--- src/rtl/if_prefetch_if.sv ---
// Bus bundle between the prefetch unit, its instruction memory port and decode.
// The prefetch unit takes the master modport; memory/decode models take slave.
interface if_prefetch_if #(
  parameter int WIDTH = 16,
  parameter int AW    = 16,
  parameter int DEPTH = 4
);
  localparam int CW = $clog2(DEPTH + 1);

  logic             mem_read;
  logic [AW-1:0]    mem_address;
  logic             mem_resp;
  logic [WIDTH-1:0] mem_rdata;
  logic             redirect;
  logic [AW-1:0]    redirect_pc;
  logic             take;
  logic             valid_out;
  logic [WIDTH-1:0] instruction;
  logic [AW-1:0]    pc_out;
  logic [CW-1:0]    count;

  modport master (
    output mem_read, mem_address, valid_out, instruction, pc_out, count,
    input  mem_resp, mem_rdata, redirect, redirect_pc, take
  );

  modport slave (
    input  mem_read, mem_address, valid_out, instruction, pc_out, count,
    output mem_resp, mem_rdata, redirect, redirect_pc, take
  );
endinterface

--- src/rtl/if_prefetch.sv ---
// Instruction-fetch unit: one outstanding memory read, DEPTH-entry prefetch FIFO,
// redirect with flush and discard of an in-flight response.
module if_prefetch #(
  parameter int          WIDTH    = 16,
  parameter int          AW       = 16,
  parameter int          DEPTH    = 4,
  parameter int unsigned RESET_PC = 0,
  parameter int unsigned PC_STEP  = 2
) (
  input  logic          clk,
  input  logic          reset,
  if_prefetch_if.master bus
);

  localparam int CW = $clog2(DEPTH + 1);
  localparam int PW = (DEPTH > 1) ? $clog2(DEPTH) : 1;

  typedef enum logic [1:0] {
    IDLE    = 2'd0,
    REQ     = 2'd1,
    DISCARD = 2'd2
  } state_e;

  state_e           state_q, state_d;
  logic [AW-1:0]    fetch_pc_q, fetch_pc_d;
  logic [AW-1:0]    req_pc_q, req_pc_d;
  logic [PW-1:0]    head_q, head_d;
  logic [PW-1:0]    tail_q, tail_d;
  logic [CW-1:0]    count_q, count_d;
  logic             mem_read_q;
  logic [WIDTH-1:0] data_q [DEPTH];
  logic [AW-1:0]    pcs_q  [DEPTH];

  logic             push_s;
  logic             pop_s;
  logic             room_s;
  logic [AW-1:0]    pc_seq_s;

  // Pointers wrap explicitly so DEPTH need not be a power of two.
  function automatic logic [PW-1:0] ptr_inc(input logic [PW-1:0] p);
    return (p == PW'(DEPTH - 1)) ? PW'(0) : p + PW'(1);
  endfunction

  // FIFO bookkeeping; a redirect flush overrides any same-cycle push or pop.
  always_comb begin
    pop_s    = (count_q != CW'(0)) && bus.take;
    push_s   = (state_q == REQ) && bus.mem_resp && !bus.redirect;
    head_d   = head_q;
    tail_d   = tail_q;
    count_d  = count_q;
    if (bus.redirect) begin
      head_d  = PW'(0);
      tail_d  = PW'(0);
      count_d = CW'(0);
    end else begin
      if (push_s) begin
        tail_d = ptr_inc(tail_q);
      end else begin
        tail_d = tail_q;
      end
      if (pop_s) begin
        head_d = ptr_inc(head_q);
      end else begin
        head_d = head_q;
      end
      count_d = count_q + CW'(push_s) - CW'(pop_s);
    end
    room_s   = (count_d < CW'(DEPTH));
    pc_seq_s = fetch_pc_q + AW'(PC_STEP);
  end

  // Fetch FSM next state: a live request can never be aborted, only discarded.
  always_comb begin
    state_d    = state_q;
    fetch_pc_d = fetch_pc_q;
    req_pc_d   = req_pc_q;
    case (state_q)
      IDLE: begin
        if (bus.redirect) begin
          fetch_pc_d = bus.redirect_pc;
        end else if (room_s) begin
          state_d  = REQ;
          req_pc_d = fetch_pc_q;
        end else begin
          state_d = IDLE;
        end
      end
      REQ: begin
        if (bus.mem_resp && bus.redirect) begin
          fetch_pc_d = bus.redirect_pc;
          req_pc_d   = bus.redirect_pc;
        end else if (bus.mem_resp) begin
          fetch_pc_d = pc_seq_s;
          if (room_s) begin
            req_pc_d = pc_seq_s;
          end else begin
            state_d = IDLE;
          end
        end else if (bus.redirect) begin
          fetch_pc_d = bus.redirect_pc;
          state_d    = DISCARD;
        end else begin
          state_d = REQ;
        end
      end
      DISCARD: begin
        if (bus.redirect) begin
          fetch_pc_d = bus.redirect_pc;
        end else begin
          fetch_pc_d = fetch_pc_q;
        end
        if (bus.mem_resp) begin
          state_d  = REQ;
          req_pc_d = fetch_pc_d;
        end else begin
          state_d = DISCARD;
        end
      end
      default: begin
        state_d = IDLE;
      end
    endcase
  end

  // State, PC and pointer registers.
  always_ff @(posedge clk or posedge reset) begin
    if (reset) begin
      state_q    <= IDLE;
      fetch_pc_q <= AW'(RESET_PC);
      req_pc_q   <= AW'(RESET_PC);
      head_q     <= PW'(0);
      tail_q     <= PW'(0);
      count_q    <= CW'(0);
      mem_read_q <= 1'b0;
    end else begin
      state_q    <= state_d;
      fetch_pc_q <= fetch_pc_d;
      req_pc_q   <= req_pc_d;
      head_q     <= head_d;
      tail_q     <= tail_d;
      count_q    <= count_d;
      mem_read_q <= (state_d != IDLE);
    end
  end

  // FIFO storage written at the tail on each accepted response.
  always_ff @(posedge clk or posedge reset) begin
    if (reset) begin
      for (int i = 0; i < DEPTH; i++) begin
        data_q[i] <= WIDTH'(0);
        pcs_q[i]  <= AW'(0);
      end
    end else if (push_s) begin
      data_q[tail_q] <= bus.mem_rdata;
      pcs_q[tail_q]  <= fetch_pc_q;
    end else begin
      data_q[tail_q] <= data_q[tail_q];
      pcs_q[tail_q]  <= pcs_q[tail_q];
    end
  end

  // Outputs; the head entry reads as zero while the FIFO is empty.
  always_comb begin
    bus.mem_read    = mem_read_q;
    bus.mem_address = req_pc_q;
    bus.count       = count_q;
    bus.valid_out   = (count_q != CW'(0));
    if (count_q != CW'(0)) begin
      bus.instruction = data_q[head_q];
      bus.pc_out      = pcs_q[head_q];
    end else begin
      bus.instruction = WIDTH'(0);
      bus.pc_out      = AW'(0);
    end
  end

endmodule

--- src/flat_wrapper.sv ---
// flat-port wrapper written by rule: the top's interface ports become plain ports
module if_prefetch_flat 
#(
  parameter int          WIDTH    = 16,
  parameter int          AW       = 16,
  parameter int          DEPTH    = 4,
  parameter int unsigned RESET_PC = 0,
  parameter int unsigned PC_STEP  = 2
)
  (clk, reset, bus_mem_read, bus_mem_address, bus_valid_out, bus_instruction, bus_pc_out, bus_count, bus_mem_resp, bus_mem_rdata, bus_redirect, bus_redirect_pc, bus_take);
  if_prefetch_if #(.WIDTH(WIDTH), .AW(AW), .DEPTH(DEPTH)) bus_i ();
  input  logic clk;
  input  logic reset;
  output wire logic [$bits(bus_i.mem_read)-1:0] bus_mem_read;
  output wire logic [$bits(bus_i.mem_address)-1:0] bus_mem_address;
  output wire logic [$bits(bus_i.valid_out)-1:0] bus_valid_out;
  output wire logic [$bits(bus_i.instruction)-1:0] bus_instruction;
  output wire logic [$bits(bus_i.pc_out)-1:0] bus_pc_out;
  output wire logic [$bits(bus_i.count)-1:0] bus_count;
  input wire logic [$bits(bus_i.mem_resp)-1:0] bus_mem_resp;
  input wire logic [$bits(bus_i.mem_rdata)-1:0] bus_mem_rdata;
  input wire logic [$bits(bus_i.redirect)-1:0] bus_redirect;
  input wire logic [$bits(bus_i.redirect_pc)-1:0] bus_redirect_pc;
  input wire logic [$bits(bus_i.take)-1:0] bus_take;
  assign bus_mem_read = bus_i.mem_read;
  assign bus_mem_address = bus_i.mem_address;
  assign bus_valid_out = bus_i.valid_out;
  assign bus_instruction = bus_i.instruction;
  assign bus_pc_out = bus_i.pc_out;
  assign bus_count = bus_i.count;
  assign bus_i.mem_resp = bus_mem_resp;
  assign bus_i.mem_rdata = bus_mem_rdata;
  assign bus_i.redirect = bus_redirect;
  assign bus_i.redirect_pc = bus_redirect_pc;
  assign bus_i.take = bus_take;
  if_prefetch #(.WIDTH(WIDTH), .AW(AW), .DEPTH(DEPTH), .RESET_PC(RESET_PC), .PC_STEP(PC_STEP)) u_core (.clk(clk), .reset(reset), .bus(bus_i));
endmodule
--- config.mk ---
export PLATFORM = asap7
export DESIGN_NAME = if_prefetch_flat
export DESIGN_NICKNAME = d
export VERILOG_FILES = /design/src/rtl/if_prefetch_if.sv /design/src/rtl/if_prefetch.sv /design/src/flat_wrapper.sv
export SDC_FILE = /design/constraint.sdc
export NUM_CORES = 1
export LEC_CHECK = 0
export BUFFER_PORTS_ARGS = -buffer_cell BUFx3_ASAP7_75t_R
export CAP_MARGIN = 15
export CORE_UTILIZATION = 55
export CORNER = TC
export CTS_BUF_LIST = BUFx4_ASAP7_75t_R BUFx8_ASAP7_75t_R BUFx16f_ASAP7_75t_R
export DETAILED_ROUTE_END_ITERATION = 6
export GPL_TIMING_DRIVEN = 0
export PLACE_DENSITY = 0.88
export SYNTH_ARGS = -nofsm -noshare
export SYNTH_HDL_FRONTEND = slang
export SYNTH_SLANG_ARGS = --single-unit
--- constraint.sdc ---
# times in ps, capacitances in fF
create_clock -name clk -period 830 [get_ports clk]
set_input_delay 124.5 -clock clk [delete_from_list [all_inputs] [get_ports clk]]
set_output_delay 124.5 -clock clk [all_outputs]
set_load 0.5 [all_outputs]
# == Word-level counts from Yosys, hierarchy flattened ==
# Cells that the tools add are included.
# totals
ff_bits,170
input_bits,37
out_inout_bits,53
# classes
n_addsub,5
order_cmp,4
n_eq_ne,9
muxes,48
bitwise_logic,2
reduce_logical,15
# op_table
op,n
2-to-1 mux 16 bit,20
bitwise mux 64 bit,4
binary-select mux 16 bit (select 2 bit),4
2-to-1 mux 64 bit,2
one-hot mux 16 bit (3 select lines),1
demux 16 bit (select 2 bit),1
one-hot mux 16 bit (2 select lines),1
2-to-1 mux 2 bit,12
"adder 16 x 2 -> 16 bit, second input constant",1
nonzero test 2 bit,4
"equality test 2 bit, second input constant",3
"greater-or-equal comparator 3 bit, second input constant",2
inverter 2 -> 3 bit,2
one-hot mux 2 bit (3 select lines),1
AND reduction 6 bit,1
nonzero test 3 bit,2
logical AND 1 bit,5
"adder 2 x 1 -> 2 bit, second input constant",2
"!= test 2 bit, second input constant",2
adder 3 x 1 -> 3 bit,1
"< comparator 3 x 1 -> 1 bit, second input constant",1
"< comparator 3 bit, second input constant",1
2-to-1 mux 3 bit,1
"!= test 3 x 2 -> 1 bit, second input constant",1
8 further kinds,8

# == Longest topological paths before layout ==
# Gate-level depths: netlist of the first run.
# logic_depth
depth_word,12
ltp_mapped,10

# == Worst setup path after synthesis of the first run ==
# OpenSTA, ideal clock, no wires.
# synth_timing
path_kind,input -> register
start,input bus_redirect
end,register u_core.req_pc_q[5] (netlist: u_core.bus.mem_address[5])
setup_ps,19.0
t_arrival_ps,360.3
t_required_ps,811.0
setup_slack_ps,450.7
stages,9
path_cell_list,BUFx2 OR4x1 BUFx3 AOI22x1 AND4x1 BUFx3 BUFx3 OA21x2 AO21x1
# synth_between
elab_chain_len,8
elab_cells_between_ends,16
# synth_rtl
item,line,text
start: declaration,flat_wrapper.sv:22,input wire logic [$bits(bus_i.redirect)-1:0] bus_redirect;
zero test 1 bit,if_prefetch.sv:47,push_s = (state_q == REQ) && bus.mem_resp && !bus.redirect;
logical AND 1 bit,if_prefetch.sv:47,
adder 3 x 1 -> 3 bit,if_prefetch.sv:66,count_d = count_q + CW'(push_s) - CW'(pop_s);
subtractor 3 x 1 -> 3 bit,if_prefetch.sv:66,
2-to-1 mux 3 bit,if_prefetch.sv:51,if (bus.redirect) begin
< comparator 3 bit,if_prefetch.sv:68,room_s = (count_d < CW'(DEPTH));
!= test 3 x 2 -> 1 bit (no line) or != test 2 x 1 -> 1 bit (tied branches),-,
AND reduction 6 bit (no line),-,
end signal: assignment,if_prefetch.sv:130,req_pc_q <= AW'(RESET_PC);
end signal: assignment,if_prefetch.sv:138,req_pc_q <= req_pc_d;
end: declaration,if_prefetch.sv:26,"logic [AW-1:0] req_pc_q, req_pc_d;"
# Parallel ways exist; a longest one is shown, timed or not. The select of a mux whose other input is x is not followed.
# A chain may end at the register's enable or synchronous reset.

# == Worst setup path after layout of the first run ==
# layout_timing
start,register u_core.head_q[0]
end,output bus_pc_out[11]
# layout_between
elab_chain_len,5
# layout_rtl
item,line,text
start: declaration,if_prefetch.sv:27,"logic [PW-1:0] head_q, head_d;"
start signal: assignment,if_prefetch.sv:131,head_q <= PW'(0);
start signal: assignment,if_prefetch.sv:139,head_q <= head_d;
inverter 2 -> 3 bit (not written as such),if_prefetch.sv:170,bus.pc_out = pcs_q[head_q];
binary-select mux 16 bit (select 2 bit),if_prefetch.sv:170,
2-to-1 mux 16 bit (not written as such) (2 in a row),if_prefetch.sv:170,
2-to-1 mux 16 bit,if_prefetch.sv:168,if (count_q != CW'(0)) begin
end: declaration,flat_wrapper.sv:18,output wire logic [$bits(bus_i.pc_out)-1:0] bus_pc_out;
# No other way between the ends. The select of a mux whose other input is x is not followed.

==> impl_metrics.py, run 1 <==
metrics = {
    "status": {
        "status": "finished clean",
    },
    "place": {
        "placement.io_buffers": 89,
        "placed_cells": 1417,
        "pre_cts_slack_ps": 399.9,
        "globalplace.congestion": 0.5744,
        "place_hpwl_mm": 2.482,
    },
    "global_routing": {
        "grt_first_pass_wirelength_mm": 5.323,
        "grt_pass1_vias": 10100,
        "grt_overflow": 0,
        "grt_max_degree": 57,
        "grt_util_all_layers_pct": 12.70,
    },
    "clock_tree": {
        "postCtsHoldBufs": 0,
        "clk_latency_ps": 110,
        "cts_setup_buffers": 0,
        "post_cts_resized": 0,
        "clock-sinks": 170,
        "tritoncts": "built",
        "htreeDepth": 4,
        "clockBufferDepth": 2,
        "numCtsBuffers": 17,
        "path_clk_slew_ps": 16,
        "cts_root_buf": "BUFx4",
    },
    "yosys": {
        "syn_area_um2": 142.8,
        "synth_adder_area_share_pct": 0,
        "synth.most_common_cell": "DFFASRHQNx1",
        "yosysTopAreaCell": "DFFASRHQNx1",
        "synth_cells": 1038,
        "synth-warning-count": 1,
        "synth.avg_cell_area_um2": 0.1376,
        "synth_xor_area_share_pct": 1.470,
        "synthTopCellsByArea": "DFFASRHQNx1, NAND2x1, OA21x2, AO21x1, OA211x2",
        "synth_compound_area_share_pct": 26.45,
        "synth_cell_types": 34,
        "synthArstFlopShare_pct": 100.0,
        "synthFlopType": "DFFASRHQNx1",
        "synth_comb_area_leader": "compound AO/OA/AOI/OAI gates",
        "ys_ff_latch": 170,
        "yosys-top-cells-count": "DFFASRHQNx1, NAND2x1, OA21x2",
        "synthSimpleGateAreaFrac_pct": 19.06,
        "synth_top_cell_area_share_pct": 45.13,
        "ys_seq_area_share_pct": 45.13,
    },
    "sta": {
        "max_slew.worst_pin.slew_ps": 108.1,
        "fin_crit_ps": 485.8,
        "post-route-period-util_pct": 58.53,
        "hold_viol_final": 0,
        "setup_viol": 0,
        "max_freq_mhz": 2058,
        "fin_ws_ps": 344.2,
        "relSlewSlack_pct": 66.23,
        "setup_tns_ps": 0,
        "skew_ps": 9.765,
        "rsz0062_at_grt": "false",
        "slew_viol_final": 0,
    },
    "power": {
        "vdd_drop_max_mv": 2.566,
        "cellLeakagePower_nw": 131.2,
        "p_per_area_nw_per_um2": 5771,
        "total_power_mw": 0.9900,
    },
    "drt": {
        "vias": 11220,
        "drtPass1Iterations": 4,
        "vias_per_cell": 7.744,
        "routed_wl_mm": 3.440,
        "drc": 0,
        "m4_wirelength_um": 555,
        "wire_per_inst_um": 2.374,
        "ant_nets": 0,
        "wl_m2_mm": 1.060,
        "drt_iter0_markers": 391,
        "wl_m3_mm": 1.745,
        "top_layer": "M5",
    },
    "die": {
        "rows": 59,
        "die_x_um": 18.11,
        "start_util_pct": 55.89,
        "die_area_um2": 328.0,
        "dieHeight_um": 18.11,
        "fp.coreArea_um2": 255.5,
        "io_pins": 90,
    },
    "critical_path": {
        "path_class": "reg2out",
        "cp.required_ps": 706,
        "worstPathArrival_ps": 361,
        "path_max_fanout": 10,
        "startpoint_type": "register",
        "worstSetupEndpointType": "output port",
    },
    "hold_path": {
        "hold_path_class": "in2async",
    },
    "finish": {
        "layout.cells.non_filler": 1449,
        "multi_input_area_um2": 67.08,
        "diodes": 0,
        "fin_util_pct": 67.15,
        "register_area_um2": 64.44,
        "layout-drive-gt1-share_pct": 36.51,
        "nets": 1355,
        "syn2layout_area_growth_pct": 20.16,
        "fillers": 1155,
    },
    "flow_run": {
        "cap_violations": 0,
    },
}
worst paths after layout:
kind / depth (start not counted) / from / to / slack, ps
max in group asynchronous: 4 / reset / u_core.data_q[42] / 674
worst max-delay path: 6 / u_core.head_q[0] / bus_pc_out[11] / 344
worst max register to register: 9 / u_core.state_q[0] / u_core.bus.mem_address[7] / 470
worst min-delay path: 2 / reset / u_core.pcs_q[3] / 23
min in group clk: 2 / bus_mem_rdata[5] / u_core.data_q[53] / 38
worst min register to register: 2 / u_core.data_q[5] / u_core.data_q[5] / 70
final cells by class:
class / count / share of cell area, %
Tap cell: 118 / 2.006
Clock inverter: 15 / 2.082
Multi-Input combinational cell: 672 / 39.10
Timing Repair Buffer: 92 / 5.303
Tie cell: 170 / 4.334
Buffer: 83 / 3.680
Sequential cell: 170 / 37.56
Clock buffer: 17 / 3.051
Inverter: 112 / 2.881
metal layers:
| layer | global-route usage [%] | up-vias |
|---|---|---|
| M7 | 0 | - |
| M6 | 0 | 0 |
| M5 | 2.403 | 0 |
| M4 | 3.119 | 104 |
| M3 | 26.60 | 1129 |
| M2 | 30.03 | 6065 |
| M1 | - | 3923 |
power breakdown:
| part | internal [mW] | total [mW] | switching, mW | leakage [nW] |
|---|---|---|---|---|
| clock | 0.150 | 0.271 | 0.121 | 10.6 |
| combinational | 0.188 | 0.341 | 0.154 | 91.2 |
| sequential | 0.328 | 0.378 | 0.0505 | 29.5 |
through the flow:
step,area [um2],hold slack [ps]
finish,171.6,23.11
global route,171.6,21.56
CTS,171.6,22.84
detailed placement,162.8,69.41
global placement,161.4,69.51
floorplan,150.2,67.97
layout by cell type, fill, tap and decap left out, types with 3 or more instances in the layout:
cell          instances
NAND2x1             142
AND4x1                6
AO22x1               12
AO221x1              10
OA22x2                3
BUFx3                94
AND3x1               22
INVx4                 4
OA222x2               6
DFFASRHQNx1         170
OA21x2              120
AO32x1               17
INVx1               111
CKINVDCx5p33          5
AO222x2               6
BUFx2                75
BUFx24                3
AO21x1              100
OR2x2                 5
BUFx16f              16
AND2x2               56
TIEHIx1             170
OR3x1                23
NOR2x1               42
OR4x1                 8
OAI21x1               4
OA211x2              69
XNOR2x2              12
cell families after synthesis:
family / count (synthesis)
flip-flops: 170
AO/OA/AOI/OAI: 352
buffers and inverters: 195
AND/OR/NAND/NOR: 307
XOR/XNOR: 13
other: 1
critical path, stage by stage (launching register included):
cell and delay [ps]:
DFFASRHQNx1 67, BUFx2 39, BUFx2 49, NAND2x1 13, OA211x2 37, OA21x2 27, BUFx3 18
registers in the layout, indices dropped and copies added (netlist names):
| name | flops |
|---|---|
| u_core.pcs_q | 64 |
| u_core.state_q | 2 |
| u_core.tail_q | 2 |
| u_core.bus.mem_read | 1 |
| u_core.fetch_pc_q | 16 |
| u_core.bus.mem_address | 16 |
| u_core.bus.count | 3 |
| u_core.data_q | 64 |
| u_core.head_q | 2 |
Power figures use the tool's default switching activity.
==> inputs of run 2 (changes only) <==
==> constraint.sdc (replaced) <==
# times in ps, capacitances in fF
create_clock -name clk -period 505 [get_ports clk]
set_input_delay 75.75 -clock clk [delete_from_list [all_inputs] [get_ports clk]]
set_output_delay 75.75 -clock clk [all_outputs]
set_load 0.5 [all_outputs]
==> impl_metrics.py, run 2 (synthesized netlist as in run 1, its figures left out) <==
metrics = {
    "status": {
        "status": "finished clean",
    },
    "place": {
        "globalplace.congestion": 0.5710,
        "pre_cts_slack_ps": 121.5,
        "placement.io_buffers": 89,
        "place_area_um2": 162.3,
        "place_hpwl_mm": 2.474,
    },
    "critical_path": {
        "reg2reg_from": "u_core.fetch_pc_q[4]",
        "cp_num_buf_inv": 3,
        "crit_top_cell": "BUFx2",
        "cpPeakStageDelay_ps": 68,
        "path_max_fanout": 10,
        "path_cells": "BUFx2 -> BUFx2 -> NAND2x1 -> OA211x2 -> OA21x2 -> BUFx3",
        "cp.required_ps": 429,
        "cp_slowest_cell": "DFFASRHQNx1",
        "startpoint_type": "register",
        "worstSetupEndpointType": "output port",
        "reg2reg_depth": 7,
        "reg2reg_to": "u_core.bus.mem_address[13]",
        "crit_family": "buffers and inverters",
        "reg2reg_slack_ps": 149,
        "cp-startpoint": "u_core.head_q[0]",
        "worstPathArrival_ps": 366,
        "path_class": "reg2out",
    },
    "sta": {
        "setup_viol": 0,
        "fin_ws_ps": 63.51,
        "relSlewSlack_pct": 59.69,
        "hold_viol_final": 0,
        "max_freq_mhz": 2265,
        "rsz0062_at_grt": "false",
        "slew_viol_final": 0,
        "fin_crit_ps": 441.5,
        "setup_tns_ps": 0,
        "skew_ps": 7.066,
        "max_slew.worst_pin.slew_ps": 129.0,
        "fin_hold_ws_ps": 5.568,
        "post-route-period-util_pct": 87.42,
    },
    "hold_path": {
        "hold_path_class": "in2reg",
        "holdPathEnd": "u_core.fetch_pc_q[0]",
        "min-delay-start": "bus_redirect_pc[0]",
        "hold_path_depth": 3,
    },
    "power": {
        "p_per_area_nw_per_um2": 9429,
        "vdd_drop_max_mv": 4.236,
        "cellLeakagePower_nw": 132.2,
    },
    "drt": {
        "wire_per_inst_um": 2.346,
        "vias": 11330,
        "routed_wl_mm": 3.454,
        "ant_nets": 0,
        "drc": 0,
        "drtPass1Iterations": 5,
        "drt_iter0_markers": 302,
        "vias_per_cell": 7.696,
    },
    "finish": {
        "final_cell_mix": "DFFASRHQNx1, TIEHIx1, NAND2x1",
        "syn2layout_area_growth_pct": 21.14,
        "finalInstanceArea_um2": 173.0,
        "nets": 1378,
        "fin_util_pct": 67.70,
        "layout-drive-gt1-share_pct": 37.59,
        "diodes": 0,
        "reg_top3": "u_core.data_q x64, u_core.pcs_q x64",
        "fillers": 1219,
    },
    "clock_tree": {
        "path_clk_slew_ps": 16,
        "clock-sinks": 170,
        "cts_setup_buffers": 0,
        "numCtsBuffers": 17,
        "tritoncts": "built",
        "cts_root_buf": "BUFx4",
        "htreeDepth": 4,
        "clk_latency_ps": 108,
        "clockBufferDepth": 2,
        "post_cts_resized": 0,
        "postCtsHoldBufs": 23,
    },
    "die": {
        "dieHeight_um": 18.11,
        "fp.coreArea_um2": 255.5,
        "die_area_um2": 328.0,
        "rows": 59,
        "die_x_um": 18.11,
        "io_pins": 90,
        "start_util_pct": 55.89,
    },
    "global_routing": {
        "top_usage_layer": "M2",
        "grt_pass1_vias": 10220,
        "m2_usage_pct": 30.09,
        "grt_max_degree": 66,
        "grt_overflow": 0,
        "grt_first_pass_wirelength_mm": 5.389,
        "use_m3_pct": 27.13,
        "m4_usage_pct": 3.661,
        "grt_util_all_layers_pct": 12.92,
    },
    "flow_run": {
        "cap_violations": 0,
    },
}
## run 2: cell count changes in the layout (fill, tap and decap cells not counted)
| cell | previous run | this run |
|---|---|---|
| BUFx2 | 75 | 99 |
| CKINVDCx6p67 | 2 | 4 |
| INVx4 | 4 | 2 |
| INVx5 | 1 | 3 |
| BUFx24 | 3 | 2 |
| CKINVDCx5p33 | 5 | 4 |
| CKINVDCx8 | 2 | 1 |
## run 2: power breakdown
| part | internal, mW | switching (mW) | leakage (nW) | total, mW |
|---|---|---|---|---|
| sequential | 0.538 | 0.0819 | 29.5 | 0.620 |
| combinational | 0.310 | 0.254 | 92.1 | 0.564 |
| clock | 0.247 | 0.200 | 10.6 | 0.447 |
## run 2: worst register-to-register path, stage delays in order, from the launching register on
cell,delay (ps)
DFFASRHQNx1,88
OR4x1,49
BUFx6f,24
OR4x1,54
OR3x1,42
XNOR2x1,26
AO32x1,35
OA22x2,28
## run 2: through the flow
stage          power [mW]  cells
2_1_floorplan       1.067   1207
3_3_place_gp        1.166   1414
3_5_place_dp        1.178   1416
4_1_cts             1.626   1471
5_1_grt             1.676   1472
6_report            1.631   1472
## run 2: layout make-up
| cell class | instances | area (um2) | share of cell area (%) |
|---|---|---|---|
| buffer | 83 | 6.313 | 3.650 |
| tap | 118 | 3.441 | 1.989 |
| clock inverter | 15 | 3.645 | 2.107 |
| multi-input combinational | 672 | 67.08 | 38.78 |
| clock buffer | 17 | 5.234 | 3.026 |
| tie | 170 | 7.436 | 4.299 |
| sequential | 170 | 64.44 | 37.26 |
| inverter | 112 | 4.957 | 2.866 |
| timing repair buffer | 115 | 10.41 | 6.019 |
## run 2: routing by layer
| metal | vias to the layer above | routed length (um) | share of wire, % |
|---|---|---|---|
| M1 | 3970 | - | - |
| M2 | 6144 | 1081 | 31 |
| M3 | 1116 | 1756 | 51 |
| M4 | 98 | 549 | 16 |
| M5 | 0 | 67 | 1.9 |
| M6 | 0 | 0 | 0 |
| M7 | - | 0 | 0 |
## run 2: worst max-delay path by stage
stage                                end  cells after the start
2_1_floorplan  u_core.bus.mem_address[5]                      9
3_3_place_gp            u_core.data_q[3]                      2
3_5_place_dp   u_core.bus.mem_address[7]                     10
4_1_cts                   bus_pc_out[12]                      6
5_1_grt                   bus_pc_out[13]                      6
6_report                  bus_pc_out[11]                      6
==> inputs of run 3 (changes only) <==
--- a/config.mk
+++ b/config.mk
@@ -12,6 +12,7 @@
 export CTS_BUF_LIST = BUFx4_ASAP7_75t_R BUFx8_ASAP7_75t_R BUFx16f_ASAP7_75t_R
 export DETAILED_ROUTE_END_ITERATION = 6
 export GPL_TIMING_DRIVEN = 0
+export HOLD_SLACK_MARGIN = 8.0
 export PLACE_DENSITY = 0.88
 export SYNTH_ARGS = -nofsm -noshare
 export SYNTH_HDL_FRONTEND = slang
==> impl_metrics.py, run 3 (synthesized netlist as in run 1, its figures left out) <==
metrics = {
    "hold_path": {
        "hold_path_class": "in2reg",
        "holdPathEnd": "u_core.state_q[1]",
        "hold_path_depth": 3,
        "min-delay-start": "bus_mem_resp",
    },
    "critical_path": {
        "path_cells": "BUFx2 -> BUFx2 -> NAND2x1 -> OA211x2 -> OA21x2 -> BUFx3",
        "startpoint_type": "register",
        "reg2reg_slack_ps": 151,
        "worstPathArrival_ps": 364,
        "worst-path-stages": 6,
        "path_class": "reg2out",
        "cp_slowest_cell": "DFFASRHQNx1",
        "crit_family": "buffers and inverters",
        "cp_num_buf_inv": 3,
        "reg2reg_to": "u_core.bus.mem_address[7]",
        "crit_top_cell": "BUFx2",
        "cpPeakStageDelay_ps": 68,
        "worstSetupEndpointType": "output port",
        "reg2reg_from": "u_core.state_q[0]",
        "cp.required_ps": 429,
        "path_max_fanout": 10,
        "reg2reg_depth": 9,
        "cp-startpoint": "u_core.head_q[0]",
    },
    "place": {
        "place_hpwl_mm": 2.474,
        "globalplace.congestion": 0.5710,
        "placed_cells": 1416,
        "placement.io_buffers": 89,
        "place_area_um2": 162.3,
    },
    "finish": {
        "fin_util_pct": 68.24,
        "diodes": 0,
        "final_cell_mix": "DFFASRHQNx1, TIEHIx1, NAND2x1",
        "finalInstanceArea_um2": 174.3,
        "layout-drive-gt1-share_pct": 38.46,
        "nets": 1397,
        "layout.cells.non_filler": 1491,
        "syn2layout_area_growth_pct": 22.11,
        "reg_top3": "u_core.data_q x64, u_core.pcs_q x64",
    },
    "sta": {
        "setup_tns_ps": 0,
        "hold_viol_final": 0,
        "fin_crit_ps": 440.2,
        "max_slew.worst_pin.slew_ps": 125.0,
        "rsz0062_at_grt": "false",
        "max_freq_mhz": 2272,
        "post-route-period-util_pct": 87.16,
        "slew_viol_final": 0,
        "relSlewSlack_pct": 60.94,
        "setup_viol": 0,
        "skew_ps": 6.582,
    },
    "die": {
        "die_x_um": 18.11,
        "die_area_um2": 328.0,
        "start_util_pct": 55.89,
        "fp.coreArea_um2": 255.5,
        "io_pins": 90,
        "dieHeight_um": 18.11,
        "rows": 59,
    },
    "global_routing": {
        "grt_pass1_vias": 10330,
        "grt_util_all_layers_pct": 13.07,
        "grt_max_degree": 66,
        "grt_first_pass_wirelength_mm": 5.452,
        "grt_overflow": 0,
    },
    "clock_tree": {
        "htreeDepth": 4,
        "cts_root_buf": "BUFx4",
        "path_clk_slew_ps": 16,
        "tritoncts": "built",
        "numCtsBuffers": 17,
        "clock-sinks": 170,
        "clk_latency_ps": 108,
        "clockBufferDepth": 2,
    },
    "power": {
        "total_power_mw": 1.633,
        "combinationalPowerShare_pct": 34.7,
        "p_seq_share_pct": 38.0,
        "p_sw_share_pct": 32.86,
        "vdd_drop_max_mv": 4.233,
        "clockPowerShare_pct": 27.3,
        "cellLeakagePower_nw": 133.5,
        "p_per_area_nw_per_um2": 9368,
        "p_sw_mw": 0.5367,
        "p_int_mw": 1.097,
    },
    "drt": {
        "wl_m2_mm": 1.090,
        "drt_iter0_markers": 289,
        "vias": 11320,
        "m4_wirelength_um": 565,
        "wl_m3_mm": 1.778,
        "routed_wl_mm": 3.498,
        "drc": 0,
        "ant_nets": 0,
        "vias_per_cell": 7.591,
        "drtPass1Iterations": 4,
        "wire_per_inst_um": 2.346,
    },
    "flow_run": {
        "cap_violations": 0,
    },
    "status": {
        "status": "finished clean",
    },
}
## run 3: changes by cell type in the layout (fill, tap and decap cells not counted)
cell and change:
BUFx2 +19
## run 3: stage by stage
stage                     hold slack (ps)  worst slack (ps)
final                               11.60             64.84
after global routing                8.204             51.83
after CTS                           8.005             64.47
after detailed placement            69.50             121.5
after global placement              69.54             121.1
after floorplan                     67.97             174.4
## run 3: worst min-delay path: stages
cell	delay, ps
BUFx3	13
INVx1	17
AND2x2	27
## run 3: layout make-up
type | count | area [um2]
clock buffer | 17 | 5.234
multi-input combinational | 672 | 67.08
tap | 118 | 3.441
tie | 170 | 7.436
inverter | 112 | 4.957
sequential | 170 | 64.44
fill | 1199 | 81.14
timing repair buffer | 134 | 11.80
clock inverter | 15 | 3.645
buffer | 83 | 6.313
## run 3: worst max path at each step
stage	slack [ps]	endpoint
finish	65	bus_pc_out[12]
global route	52	bus_pc_out[13]
CTS	64	bus_pc_out[12]
detailed placement	122	u_core.bus.mem_address[7]
global placement	121	u_core.data_q[3]
floorplan	174	u_core.bus.mem_address[5]
## run 3: timing repair
item | 4_1_cts | 5_1_grt
resized for setup | 0 | 0
hold buffers | 40 | 3
setup buffers | 0 | 0
endpoints found under the hold margin | 117 | 3
## run 3: per-layer routing
metal	up-vias	track usage [%]	share of wire, %
M7	-	0	0
M6	0	0	0
M5	0	2.354	1.8
M4	85	3.746	16
M3	1171	27.43	51
M2	6054	30.40	31
M1	4008	-	-
## run 3: power by group through the flow
stage                     Clock [mW]  Combinational (mW)  Sequential (mW)
after CTS                      0.447               0.560            0.620
final                          0.446               0.567            0.620
after floorplan                    0               0.448            0.619
after global routing           0.462               0.590            0.627
after detailed placement           0               0.550            0.628
after global placement             0               0.539            0.627
